--- config.mk ---
export PLATFORM = ihp-sg13g2
export DESIGN_NAME = wide_add_sequencer_flat
export DESIGN_NICKNAME = d
export VERILOG_FILES = /design/src/rtl/wide_add_pkg.sv /design/src/rtl/wide_add_sequencer_if.sv /design/src/rtl/wide_add_sequencer_cba.sv /design/src/rtl/wide_add_sequencer.sv /design/src/flat_wrapper.sv
export SDC_FILE = /design/constraint.sdc
export NUM_CORES = 1
export LEC_CHECK = 0
export BUFFER_PORTS_ARGS = -buffer_cell sg13g2_buf_2
export CAP_MARGIN = 20
export CELL_PAD_IN_SITES_DETAIL_PLACEMENT = 0
export CELL_PAD_IN_SITES_GLOBAL_PLACEMENT = 1
export CORE_MARGIN = 25
export CORE_UTILIZATION = 46
export DETAILED_ROUTE_END_ITERATION = 8
export PLACE_DENSITY_LB_ADDON = 0.3
export SYNTH_ARGS = -nofsm -noshare
export SYNTH_HDL_FRONTEND = slang
export SYNTH_SLANG_ARGS = --single-unit
--- constraint.sdc ---
create_clock -name clk -period 2.4 [get_ports clk]
set_clock_uncertainty 0.15 [all_clocks]
set_input_delay 0.36 -clock clk [delete_from_list [all_inputs] [get_ports clk]]
set_output_delay 0.36 -clock clk [all_outputs]
set_load 0.01 [all_outputs]
--- src/rtl/wide_add_pkg.sv ---
// Shared types and constants for the time-multiplexed wide adder.
package wide_add_pkg;

    localparam int unsigned SLICE_W = 16;

    typedef enum logic [1:0] {
        IDLE = 2'd0,
        RUN  = 2'd1,
        DONE = 2'd2
    } state_e;

    // Slice index width; never below one bit.
    function automatic int unsigned idx_w(input int unsigned slices);
        return (slices > 1) ? $clog2(slices) : 1;
    endfunction

endpackage

--- src/rtl/wide_add_sequencer_if.sv ---
// Operand/result handshake bundle for wide_add_sequencer.
interface wide_add_sequencer_if #(
    parameter int unsigned SLICES = 4
);
    localparam int unsigned W = wide_add_pkg::SLICE_W * SLICES;

    logic         in_valid;
    logic         in_ready;
    logic [W-1:0] in_a;
    logic [W-1:0] in_b;
    logic         in_cin;
    logic         in_sub;
    logic         out_valid;
    logic         out_ready;
    logic [W-1:0] out_sum;
    logic         out_cout;
    logic         out_ovf;

    // master: operand producer / result consumer side
    modport master (
        output in_valid, in_a, in_b, in_cin, in_sub, out_ready,
        input  in_ready, out_valid, out_sum, out_cout, out_ovf
    );

    // slave: the sequencer
    modport slave (
        input  in_valid, in_a, in_b, in_cin, in_sub, out_ready,
        output in_ready, out_valid, out_sum, out_cout, out_ovf
    );

endinterface

--- src/rtl/wide_add_sequencer_cba.sv ---
// 16-bit carry-bypass adder: 4-bit ripple blocks whose carry skips a fully propagating block.
module top_carry_bypass_adder (
    input  logic [15:0] a,
    input  logic [15:0] b,
    input  logic        cin,
    output logic [15:0] sum,
    output logic        cout
);
    localparam int unsigned BLK_W = 4;
    localparam int unsigned N_BLK = 16 / BLK_W;

    always_comb begin
        logic c_blk;
        logic c_rip;
        logic prop;
        sum   = '0;
        c_blk = cin;
        c_rip = 1'b0;
        prop  = 1'b0;
        for (int blk = 0; blk < N_BLK; blk++) begin
            prop  = &(a[blk*BLK_W +: BLK_W] ^ b[blk*BLK_W +: BLK_W]);
            c_rip = c_blk;
            for (int i = 0; i < BLK_W; i++) begin
                sum[blk*BLK_W + i] = a[blk*BLK_W + i] ^ b[blk*BLK_W + i] ^ c_rip;
                c_rip = (a[blk*BLK_W + i] & b[blk*BLK_W + i]) |
                        (c_rip & (a[blk*BLK_W + i] ^ b[blk*BLK_W + i]));
            end
            // A fully propagating block passes its carry-in straight through.
            c_blk = prop ? c_blk : c_rip;
        end
        cout = c_blk;
    end

endmodule

--- src/rtl/wide_add_sequencer.sv ---
// W-bit add/subtract computed one 16-bit slice per cycle on a single shared adder.
module wide_add_sequencer
    import wide_add_pkg::*;
#(
    parameter int unsigned SLICES = 4
) (
    input  logic                 clk,
    input  logic                 rst_n,
    wide_add_sequencer_if.slave  bus
);
    localparam int unsigned W     = SLICE_W * SLICES;
    localparam int unsigned IDX_W = idx_w(SLICES);

    state_e             state_q,     state_d;
    logic [W-1:0]       a_q,         a_d;
    logic [W-1:0]       b_q,         b_d;
    logic [W-1:0]       sum_q,       sum_d;
    logic               carry_q,     carry_d;
    logic [IDX_W-1:0]   idx_q,       idx_d;
    logic               in_ready_q,  in_ready_d;
    logic               out_valid_q, out_valid_d;
    logic               cout_q,      cout_d;
    logic               ovf_q,       ovf_d;

    logic [SLICE_W-1:0] add_a_c;
    logic [SLICE_W-1:0] add_b_c;
    logic [SLICE_W-1:0] add_sum_c;
    logic               add_cout_c;
    logic               last_c;

    // Slice operand muxes feeding the shared adder.
    assign add_a_c = a_q[SLICE_W * 32'(idx_q) +: SLICE_W];
    assign add_b_c = b_q[SLICE_W * 32'(idx_q) +: SLICE_W];
    assign last_c  = (idx_q == IDX_W'(SLICES - 1));

    top_carry_bypass_adder u_adder (
        .a    (add_a_c),
        .b    (add_b_c),
        .cin  (carry_q),
        .sum  (add_sum_c),
        .cout (add_cout_c)
    );

    // Next-state and next-register logic.
    always_comb begin
        state_d   = state_q;
        a_d       = a_q;
        b_d       = b_q;
        sum_d     = sum_q;
        carry_d   = carry_q;
        idx_d     = idx_q;
        cout_d    = cout_q;
        ovf_d     = ovf_q;

        case (state_q)
            IDLE: begin
                if (bus.in_valid && in_ready_q) begin
                    a_d     = bus.in_a;
                    b_d     = bus.in_sub ? ~bus.in_b : bus.in_b;
                    carry_d = bus.in_sub ? 1'b1 : bus.in_cin;
                    idx_d   = '0;
                    state_d = RUN;
                end
            end
            RUN: begin
                sum_d[SLICE_W * 32'(idx_q) +: SLICE_W] = add_sum_c;
                carry_d = add_cout_c;
                idx_d   = idx_q + IDX_W'(1);
                if (last_c) begin
                    idx_d   = '0;
                    cout_d  = add_cout_c;
                    // Like-signed operands whose result sign flips overflowed.
                    ovf_d   = (a_q[W-1] == b_q[W-1]) && (add_sum_c[SLICE_W-1] != a_q[W-1]);
                    state_d = DONE;
                end
            end
            DONE: begin
                if (bus.out_ready) begin
                    state_d = IDLE;
                end
            end
            default: begin
                state_d = IDLE;
            end
        endcase

        in_ready_d  = (state_d == IDLE);
        out_valid_d = (state_d == DONE);
    end

    // State and datapath registers.
    always_ff @(posedge clk or negedge rst_n) begin
        if (!rst_n) begin
            state_q     <= IDLE;
            a_q         <= '0;
            b_q         <= '0;
            sum_q       <= '0;
            carry_q     <= 1'b0;
            idx_q       <= '0;
            in_ready_q  <= 1'b1;
            out_valid_q <= 1'b0;
            cout_q      <= 1'b0;
            ovf_q       <= 1'b0;
        end else begin
            state_q     <= state_d;
            a_q         <= a_d;
            b_q         <= b_d;
            sum_q       <= sum_d;
            carry_q     <= carry_d;
            idx_q       <= idx_d;
            in_ready_q  <= in_ready_d;
            out_valid_q <= out_valid_d;
            cout_q      <= cout_d;
            ovf_q       <= ovf_d;
        end
    end

    assign bus.in_ready  = in_ready_q;
    assign bus.out_valid = out_valid_q;
    assign bus.out_sum   = sum_q;
    assign bus.out_cout  = cout_q;
    assign bus.out_ovf   = ovf_q;

endmodule

--- src/flat_wrapper.sv ---
// flat-port wrapper written by rule: the top's interface ports become plain ports
module wide_add_sequencer_flat import wide_add_pkg::*;
#(
    parameter int unsigned SLICES = 4
)
  (clk, rst_n, bus_in_valid, bus_in_a, bus_in_b, bus_in_cin, bus_in_sub, bus_out_ready, bus_in_ready, bus_out_valid, bus_out_sum, bus_out_cout, bus_out_ovf);
  wide_add_sequencer_if #(.SLICES(SLICES)) bus_i ();
  input  logic clk;
  input  logic rst_n;
  input wire logic [$bits(bus_i.in_valid)-1:0] bus_in_valid;
  input wire logic [$bits(bus_i.in_a)-1:0] bus_in_a;
  input wire logic [$bits(bus_i.in_b)-1:0] bus_in_b;
  input wire logic [$bits(bus_i.in_cin)-1:0] bus_in_cin;
  input wire logic [$bits(bus_i.in_sub)-1:0] bus_in_sub;
  input wire logic [$bits(bus_i.out_ready)-1:0] bus_out_ready;
  output wire logic [$bits(bus_i.in_ready)-1:0] bus_in_ready;
  output wire logic [$bits(bus_i.out_valid)-1:0] bus_out_valid;
  output wire logic [$bits(bus_i.out_sum)-1:0] bus_out_sum;
  output wire logic [$bits(bus_i.out_cout)-1:0] bus_out_cout;
  output wire logic [$bits(bus_i.out_ovf)-1:0] bus_out_ovf;
  assign bus_i.in_valid = bus_in_valid;
  assign bus_i.in_a = bus_in_a;
  assign bus_i.in_b = bus_in_b;
  assign bus_i.in_cin = bus_in_cin;
  assign bus_i.in_sub = bus_in_sub;
  assign bus_i.out_ready = bus_out_ready;
  assign bus_in_ready = bus_i.in_ready;
  assign bus_out_valid = bus_i.out_valid;
  assign bus_out_sum = bus_i.out_sum;
  assign bus_out_cout = bus_i.out_cout;
  assign bus_out_ovf = bus_i.out_ovf;
  wide_add_sequencer #(.SLICES(SLICES)) u_core (.clk(clk), .rst_n(rst_n), .bus(bus_i));
endmodule
==> results of run 1 <==
-- layer usage --
layer / GRT usage / wire length, um / vias to the layer above
Metal4: 0.000850 / 523 / 0
Metal2: 0.173 / 18200 / 3048
Metal3: 0.144 / 18200 / 57
Metal5: 0 / 0 / -
Metal1: - / - / 3590
-- cell families after synthesis --
family / Yosys count
buffers and inverters: 61
and+or+nand+nor: 148
muxes: 151
DFF: 200
xor gates and xnor gates: 96
AOI/OAI and AO/OA: 125
-- path summary, 6_finish.rpt --
check                                              end  depth (start not counted)                   from
worst max-delay path            u_core.bus.out_sum[43]                         12        u_core.idx_q[0]
max in group asynchronous               u_core.a_q[13]                          4                  rst_n
worst max register to register  u_core.bus.out_sum[43]                         12        u_core.idx_q[0]
min in group asynchronous               u_core.a_q[59]                          2                  rst_n
worst min-delay path                    u_core.a_q[32]                          2           bus_in_a[32]
worst min register to register   u_core.bus.out_sum[4]                          2  u_core.bus.out_sum[4]
-- layout make-up --
cell class	count	area, um2
fillers	1888	15700
clock inverters	8	43.5
inverters	7	38.1
clock buffers	49	1500
multi-input cells	520	7160
repair buffers	341	3220
flip-flops and latches	200	9800
-- power breakdown --
part	internal [mW]	switching, mW	total [mW]
Sequential	6.82	0.629	7.45
Combinational	3.03	3.02	6.05
Clock	1.99	1.00	2.99
-- timing repair --
| item | CTS | global route |
|---|---|---|
| gates resized for setup | 0 | 0 |
| hold endpoints to repair | 1 | 34 |
| setup buffers | 0 | 1 |
| hold buffers | 1 | 34 |
| endpoints found under the setup margin | 0 | 8 |
-- per-stage QoR --
stage               instances  setup WS (ns)
floorplan                 781          0.333
global placement         1032          0.136
detailed placement       1032         0.0730
CTS                      1090         0.0563
global route             1125        0.00328
finish                   1125          0.145
-- worst max-delay path, stage by stage (launching register included) --
cell and delay, ns:
dfrbpq_1 0.21, buf_2 0.21, mux4_1 0.28, or2_1 0.11
nand3_1 0.10, o21ai_1 0.16, buf_1 0.13, nand2_1 0.06
nand2_1 0.11, a221oi_1 0.07, nor3_1 0.16, xnor2_1 0.23
mux2_1 0.15
-- state kept, by name (all words and copies together) (netlist names) --
signal	flops
u_core.a_q	64
u_core.idx_q	2
u_core.bus.out_ovf	1
u_core.bus.in_ready	1
u_core.carry_q	1
u_core.b_q	64
u_core.state_q	1
u_core.bus.out_cout	1
u_core.bus.out_valid	1
u_core.bus.out_sum	64
-- cell usage after synthesis --
cell and number:
a21o_1 9, a21oi_1 21, a21oi_2 1, a221oi_1 4, a22oi_1 5, and2_1 12, and3_1 3, buf_1 44
buf_16 2, buf_2 3, buf_4 2, buf_8 3, dfrbpq_1 200, inv_1 7, mux2_1 119, mux4_1 32
nand2_1 84, nand2b_1 3, nand3_1 3, nor2_1 15, nor2_2 1, nor2b_1 3, nor3_1 5, o21ai_1 85
or2_1 16, or2_2 1, or3_1 2, xnor2_1 92, xor2_1 4
==> reports/metrics.cfg, run 1 <==
[global_route]
grt_max_degree=17
track_usage=0.0790
antenna_found_initial=0
grt_pass1_wl_um=53900
grt_pass1_vias=7400
grt_overflow=0

[clock_tree]
ctsRootBufferMaster=buf_8
htreeDepth=5
cts_tree=done
numClockSinks=200
clk_pin_slew_worst_paths_ns=0.03
clock_path_buffers=3
numCtsBuffers=49
insertion_delay_ns=0.38

[timing]
holdWs_ns=0.0343
period_minus_slack_ns=2.25
finalCritPeriodShare=0.939
setup-violations-final=0
slew_viol_final=0
rsz0062_at_grt=false
tightest_slew_ns=0.327
setup-tns-final_ns=0
max_slew_margin=0.870
fmax_mhz=444
drv_fanout=1
hold_violations=0

[power]
leakagePower_nw=1150
peakVddDrop_mv=11.8
cellPowerDensity_nw_per_um2=758
p_total_mw=16.5

[synthesis]
synth.area.mux_share=0.193
synth_compound_area_frac=0.0686
synth_area_leaders=dfrbpq_1 (56%), mux2_1 (12%), xnor2_1 (7.6%)
yosys.area.top_type_share=0.559
synth_seq_cells=200
synthCells=781
syn_nets=915
synth_comb_area_leader=multiplexers
ys_seq_area_frac=0.559
yosys.area_share.simple=0.0676
yosys_warnings=1
syn-mean-instance-area_um2=22.4
synthXorXnorAreaFrac=0.0795
synth.largest_area_cell=dfrbpq_1
syn_area_um2=17500
synth_cell_types=29

[setup_path]
crit_arrival_ns=2.37
path_max_fanout=7
ff2ff_setup_slack_ns=0.15
required_ns=2.51
start_kind=flip-flop
endpoint_kind=flip-flop
crit_type=reg2reg

[detailed_routing]
dr.pass1.iters=4
vias=6695
postRouteWirelength_um=37000
wl_per_cell_um=32.9
drc=0
postRouteAntennaNets=0
via_per_inst=5.95
drt_iter0_markers=292

[final_layout]
drive_gt1_frac=0.239
final_cell_mix=buf_2 (213), dfrbpq_1 (200), mux2_1 (119)
area_delta_synth_final_pct=24.1
nNetsFinal=1253
finish.instance_area_um2=21800
antenna_cells=0
final_common_cell=buf_2
final_util=0.581

[floorplan]
dieArea_um2=60100
nWellTaps=0
initial_core_util=0.468
fp.dieW_um=245
die_h_um=245
ios=202
core_area_um2=37500
rows=51

[status]
status=finished, violations left
violations=fanout limit

[placement]
place_congestion=0.545
post-dp-hpwl_um=29500
dpl_cell_area_um2=19600
io_buffer_count=201

[min_path]
hold_path.class=in2reg

[job]
drv_cap=0

No activity file was read; power rests on OpenSTA's default activity.
==> inputs of run 2 (changes only) <==
--- a/config.mk
+++ b/config.mk
@@ -12,6 +12,7 @@
 export CORE_MARGIN = 25
 export CORE_UTILIZATION = 46
 export DETAILED_ROUTE_END_ITERATION = 8
+export HOLD_SLACK_MARGIN = 0.12
 export PLACE_DENSITY_LB_ADDON = 0.3
 export SYNTH_ARGS = -nofsm -noshare
 export SYNTH_HDL_FRONTEND = slang
==> run 2 against run 1 <==
Net effect: the flow still finishes with violations (fanout limit); clock power about the same; combinational power up 2%; via count up 6.4%; non-clock buffer count up 95; cell area up 7.1%; final cell count up 8.4%; fmax up 0.23%; count of clock-buffer cells in the layout unchanged; critical path type unchanged; critical endpoint unchanged.
==> reports/metrics.cfg, run 2 (same netlist as run 1, synthesis figures left out) <==
[status]
status=finished, violations left
violations=fanout limit

[clock_tree]
numClockSinks=200
clock_path_buffers=3
cts_tree=done
htreeDepth=5
cts_resized=0
clk_pin_slew_worst_paths_ns=0.03
numCtsBuffers=49
ctsRootBufferMaster=buf_8
insertion_delay_ns=0.38

[global_route]
grt_max_degree=17
grt_pass1_wl_um=58300
grt_overflow=0
antenna_found_initial=0
grt_pass1_vias=7940
track_usage=0.0854

[timing]
period_minus_slack_ns=2.25
fmax_mhz=445
rsz0062_at_grt=false
hold_violations=0
tightest_slew_ns=0.326
setup-violations-final=0
max_slew_margin=0.870
drv_fanout=1
slew_viol_final=0
setup-tns-final_ns=0
finalCritPeriodShare=0.937

[floorplan]
ios=202
dieArea_um2=60100
rows=51
initial_core_util=0.468
core_area_um2=37500
fp.dieW_um=245
die_h_um=245
nWellTaps=0

[setup_path]
crit_type=reg2reg
cp_top_family=simple AND/OR/NAND/NOR gates
critPathSlowestCell=mux4_1
crit_arrival_ns=2.36
max_stage_delay_ns=0.29
path_max_fanout=7
critPathMostFrequentCell=nand2_1
path_buf_inv=2
cp_cell_sequence=buf_2, mux4_1, or2_1, nand3_1, o21ai_1, buf_1, nand2_1, nand2_1, a221oi_1, nor3_1, xnor2_1, mux2_1
required_ns=2.51
endpoint_kind=flip-flop
start_kind=flip-flop

[min_path]
hold_path.class=reg2reg

[final_layout]
final_common_cell=buf_2
seqCellArea_um2=9800
fill_cells=1750
finish.instance_area_um2=23300
drive_gt1_frac=0.220
final_cell_mix=buf_2 (213), dfrbpq_1 (200), dlygate4sd3_1 (130)
antenna_cells=0
area_delta_synth_final_pct=33.0
fin_cells=1220
multi_input_comb_area_um2=7160
nNetsFinal=1348

[job]
drv_cap=0

[detailed_routing]
via_per_inst=5.84
vias=7126
dr.pass1.iters=4
drt_iter0_markers=368
drc=0
postRouteAntennaNets=0
postRouteWirelength_um=39300
wl_per_cell_um=32.2

[placement]
dpl_cell_area_um2=19600
place_congestion=0.545
post-dp-hpwl_um=29500
dp_cells=1032
io_buffer_count=201

[power]
peakVddDrop_mv=11.7
cellPowerDensity_nw_per_um2=713
p_total_mw=16.6
leakagePower_nw=1100

-- run 2: changes by cell type in the layout (fill, tap and decap cells not counted), sizes merged --
cell	delta
dlygate4sd3	+95
-- run 2: power by group --
group	switching [mW]	internal, mW	total [mW]
Clock	1.02	1.99	3.01
Sequential	0.635	6.82	7.45
Combinational	3.05	3.11	6.16
-- run 2: worst register-to-register path, delay by kind of cell, from the launching register on --
kind | cells | stage delay, ns
simple gates | 5 | 0.53
compound gates | 2 | 0.23
xor+xnor | 1 | 0.23
mux | 2 | 0.44
buf+inv | 2 | 0.34
flops | 1 | 0.21
-- run 2: per-layer routing --
metal   global-route usage  wire length, um  vias up
Metal1                   -                -     3782
Metal2               0.197            19900     3254
Metal3               0.146            18600       90
Metal4             0.00297              862        0
Metal5                   0                0        -
-- run 2: cell type report --
cell class,instances,share of cell area
Inverter,7,0.00163
Clock inverter,8,0.00187
Timing Repair Buffer,436,0.205
Sequential cell,200,0.420
Multi-Input combinational cell,520,0.307
Clock buffer,49,0.0645
-- run 2: path summary, 6_finish.rpt --
| check | from | endpoint | slack [ns] | depth (start not counted) |
|---|---|---|---|---|
| worst max-delay path | u_core.idx_q[0] | u_core.bus.out_sum[43] | 0.15 | 12 |
| worst min-delay path | u_core.bus.out_sum[4] | u_core.bus.out_sum[4] | 0.13 | 2 |
| worst max register to register | u_core.idx_q[0] | u_core.bus.out_sum[43] | 0.15 | 12 |
| worst min register to register | u_core.bus.out_sum[4] | u_core.bus.out_sum[4] | 0.13 | 2 |
| max in group asynchronous | rst_n | u_core.a_q[13] | 1.25 | 4 |
| min in group asynchronous | rst_n | u_core.a_q[10] | 0.27 | 2 |
-- run 2: repair_timing --
item	CTS	global route
setup buffers	0	1
setup endpoints to repair	0	8
hold buffers	130	0
hold endpoints to repair	131	0
-- run 2: per-stage QoR --
step	setup WS, ns	hold WS [ns]	util
final	0.150	0.134	0.622
after floorplan	0.333	0.112	-
after global routing	0.00328	0.141	0.622
after global placement	0.136	0.122	0.524
after detailed placement	0.0730	0.125	0.524
after CTS	0.0563	0.133	0.622
==> inputs of run 3 (changes only) <==
--- a/config.mk
+++ b/config.mk
@@ -13,7 +13,7 @@
 export CORE_UTILIZATION = 46
 export DETAILED_ROUTE_END_ITERATION = 8
 export HOLD_SLACK_MARGIN = 0.12
-export PLACE_DENSITY_LB_ADDON = 0.3
+export PLACE_DENSITY_LB_ADDON = 0.25
 export SYNTH_ARGS = -nofsm -noshare
 export SYNTH_HDL_FRONTEND = slang
 export SYNTH_SLANG_ARGS = --single-unit
==> run 3 against run 2 <==
Net effect: the run still ends with fanout limit unresolved; first-iteration DRC count shrank 25%; final cell count grew 1.6%; fmax shrank 1.4%; non-clock buffer count grew 20; sequential share of layout area shrank 0.35 points; critical path type unchanged; critical endpoint is now u_core.bus.out_sum[15]; largest power group unchanged.
==> reports/metrics.cfg, run 3 (same netlist as run 1, synthesis figures left out) <==
[timing]
fmax_mhz=438
period_minus_slack_ns=2.28
drv_fanout=1
setup-violations-final=0
slew_viol_final=0
max_slew_margin=0.878
finalCritPeriodShare=0.951
tightest_slew_ns=0.305
worst_slack_ns=0.119
hold_violations=0

[floorplan]
ios=202
fp.dieW_um=245
core_area_um2=37500
die_h_um=245
initial_core_util=0.468
nWellTaps=0
dieArea_um2=60100
rows=51

[setup_path]
ff2ff_setup_slack_ns=0.12
path_max_fanout=8
reg2regPathDepth=14
crit_arrival_ns=2.39
r2r_start=u_core.idx_q[0]
start_kind=flip-flop
required_ns=2.51
crit_type=reg2reg
endpoint_kind=flip-flop
worstReg2RegEnd=u_core.bus.out_sum[15]

[detailed_routing]
vias=7184
postRouteAntennaNets=0
postRouteWirelength_um=38700
wl_per_cell_um=31.2
via_per_inst=5.79
dr.pass1.iters=4
drt_iter0_markers=275
drc=0

[global_route]
antenna_found_initial=0
grt_pass1_vias=7868
grt_max_degree=17
track_usage=0.0839
grt_pass1_wl_um=58000
grt_overflow=0

[final_layout]
area_delta_synth_final_pct=34.1
antenna_cells=0
final_cell_mix=buf_2 (212), dfrbpq_1 (199), dlygate4sd3_1 (130)
fin_cells=1240
final_common_cell=buf_2
nNetsFinal=1368
drive_gt1_frac=0.220
fill_cells=1715

[min_path]
worstHoldStart=u_core.b_q[46]
hold_path.class=reg2reg
hold-path-cell-count=2
min_to=u_core.b_q[46]

[clock_tree]
clock_path_buffers=3
ctsRootBufferMaster=buf_8
cts_tree=done
clk_pin_slew_worst_paths_ns=0.03
numCtsBuffers=49
htreeDepth=5
numClockSinks=200
insertion_delay_ns=0.38

[status]
status=finished, violations left
violations=fanout limit

[placement]
io_buffer_count=201
place_congestion=0.561
post-dp-hpwl_um=29500
dp_cells=1040
pre_cts_slack_ns=-0.0126

[power]
peakVddDrop_mv=16.6
leakagePower_nw=1090
cellPowerDensity_nw_per_um2=711

[job]
drv_cap=0

## run 3: repair_timing
item	in CTS	in global routing
resized for setup	0	4
setup buffers	1	12
setup endpoints to repair	4	20
cloned	0	0
pin swaps	1	4
hold endpoints to repair	131	0
hold buffers	130	0
## run 3: how the worst max path moves through the flow
stage / from / slack [ns] / cells past startpoint / endpoint
after floorplan: u_core.idx_q[0] / 0.33 / 12 / u_core.bus.out_sum[15]
after global placement: u_core.idx_q[0] / 0.08 / 11 / u_core.bus.out_sum[15]
after detailed placement: u_core.idx_q[0] / -0.01 / 11 / u_core.bus.out_sum[15]
after CTS: u_core.idx_q[0] / 0.09 / 13 / u_core.bus.out_sum[11]
after global routing: u_core.idx_q[0] / -0.04 / 14 / u_core.bus.out_sum[15]
final: u_core.idx_q[0] / 0.12 / 14 / u_core.bus.out_sum[15]
## run 3: through the flow
step           cell area, um2  TNS [ns]  total power, mW  hold slack [ns]   util
2_1_floorplan           17500         0             11.7            0.112      -
3_3_place_gp            19700         0             13.5            0.121  0.526
3_5_place_dp            19700   -0.0342             13.6            0.127  0.526
4_1_cts                 23400         0             16.7            0.135  0.625
5_1_grt                 23500    -0.275             17.7            0.141  0.627
6_report                23500         0             16.7            0.131  0.627
## run 3: critical path: stages, from the launching register on
cell and delay, ns:
dfrbpq_1 0.22, buf_4 0.18, mux4_1 0.27, buf_1 0.09, buf_1 0.08, a21o_1 0.12
a21oi_1 0.13, nor2_1 0.07, a22oi_1 0.15, a221oi_1 0.11, buf_2 0.13, nor2_1 0.08
nor2_2 0.07, xnor2_1 0.15, mux2_1 0.14
## run 3: cell type report
type                       instances  area, um2  area share
sequential                       200       9800       0.417
multi-input combinational        520       7160       0.305
timing repair buffer             456       4960       0.211
clock buffer                      49       1500      0.0640
clock inverter                     8       43.5     0.00185
inverter                           7       38.1     0.00162
## run 3: routing by layer
metal | part of all wire | GRT usage | wire [um]
Metal5 | 0 | 0 | 0
Metal4 | 0.013 | 0.00113 | 502
Metal3 | 0.47 | 0.143 | 18200
Metal2 | 0.52 | 0.197 | 20000
## run 3: power breakdown
group	switching [mW]	internal (mW)	total [mW]
Clock	1.01	1.99	3.00
Combinational	3.07	3.22	6.29
Sequential	0.623	6.82	7.44
Total	4.70	12.0	16.7
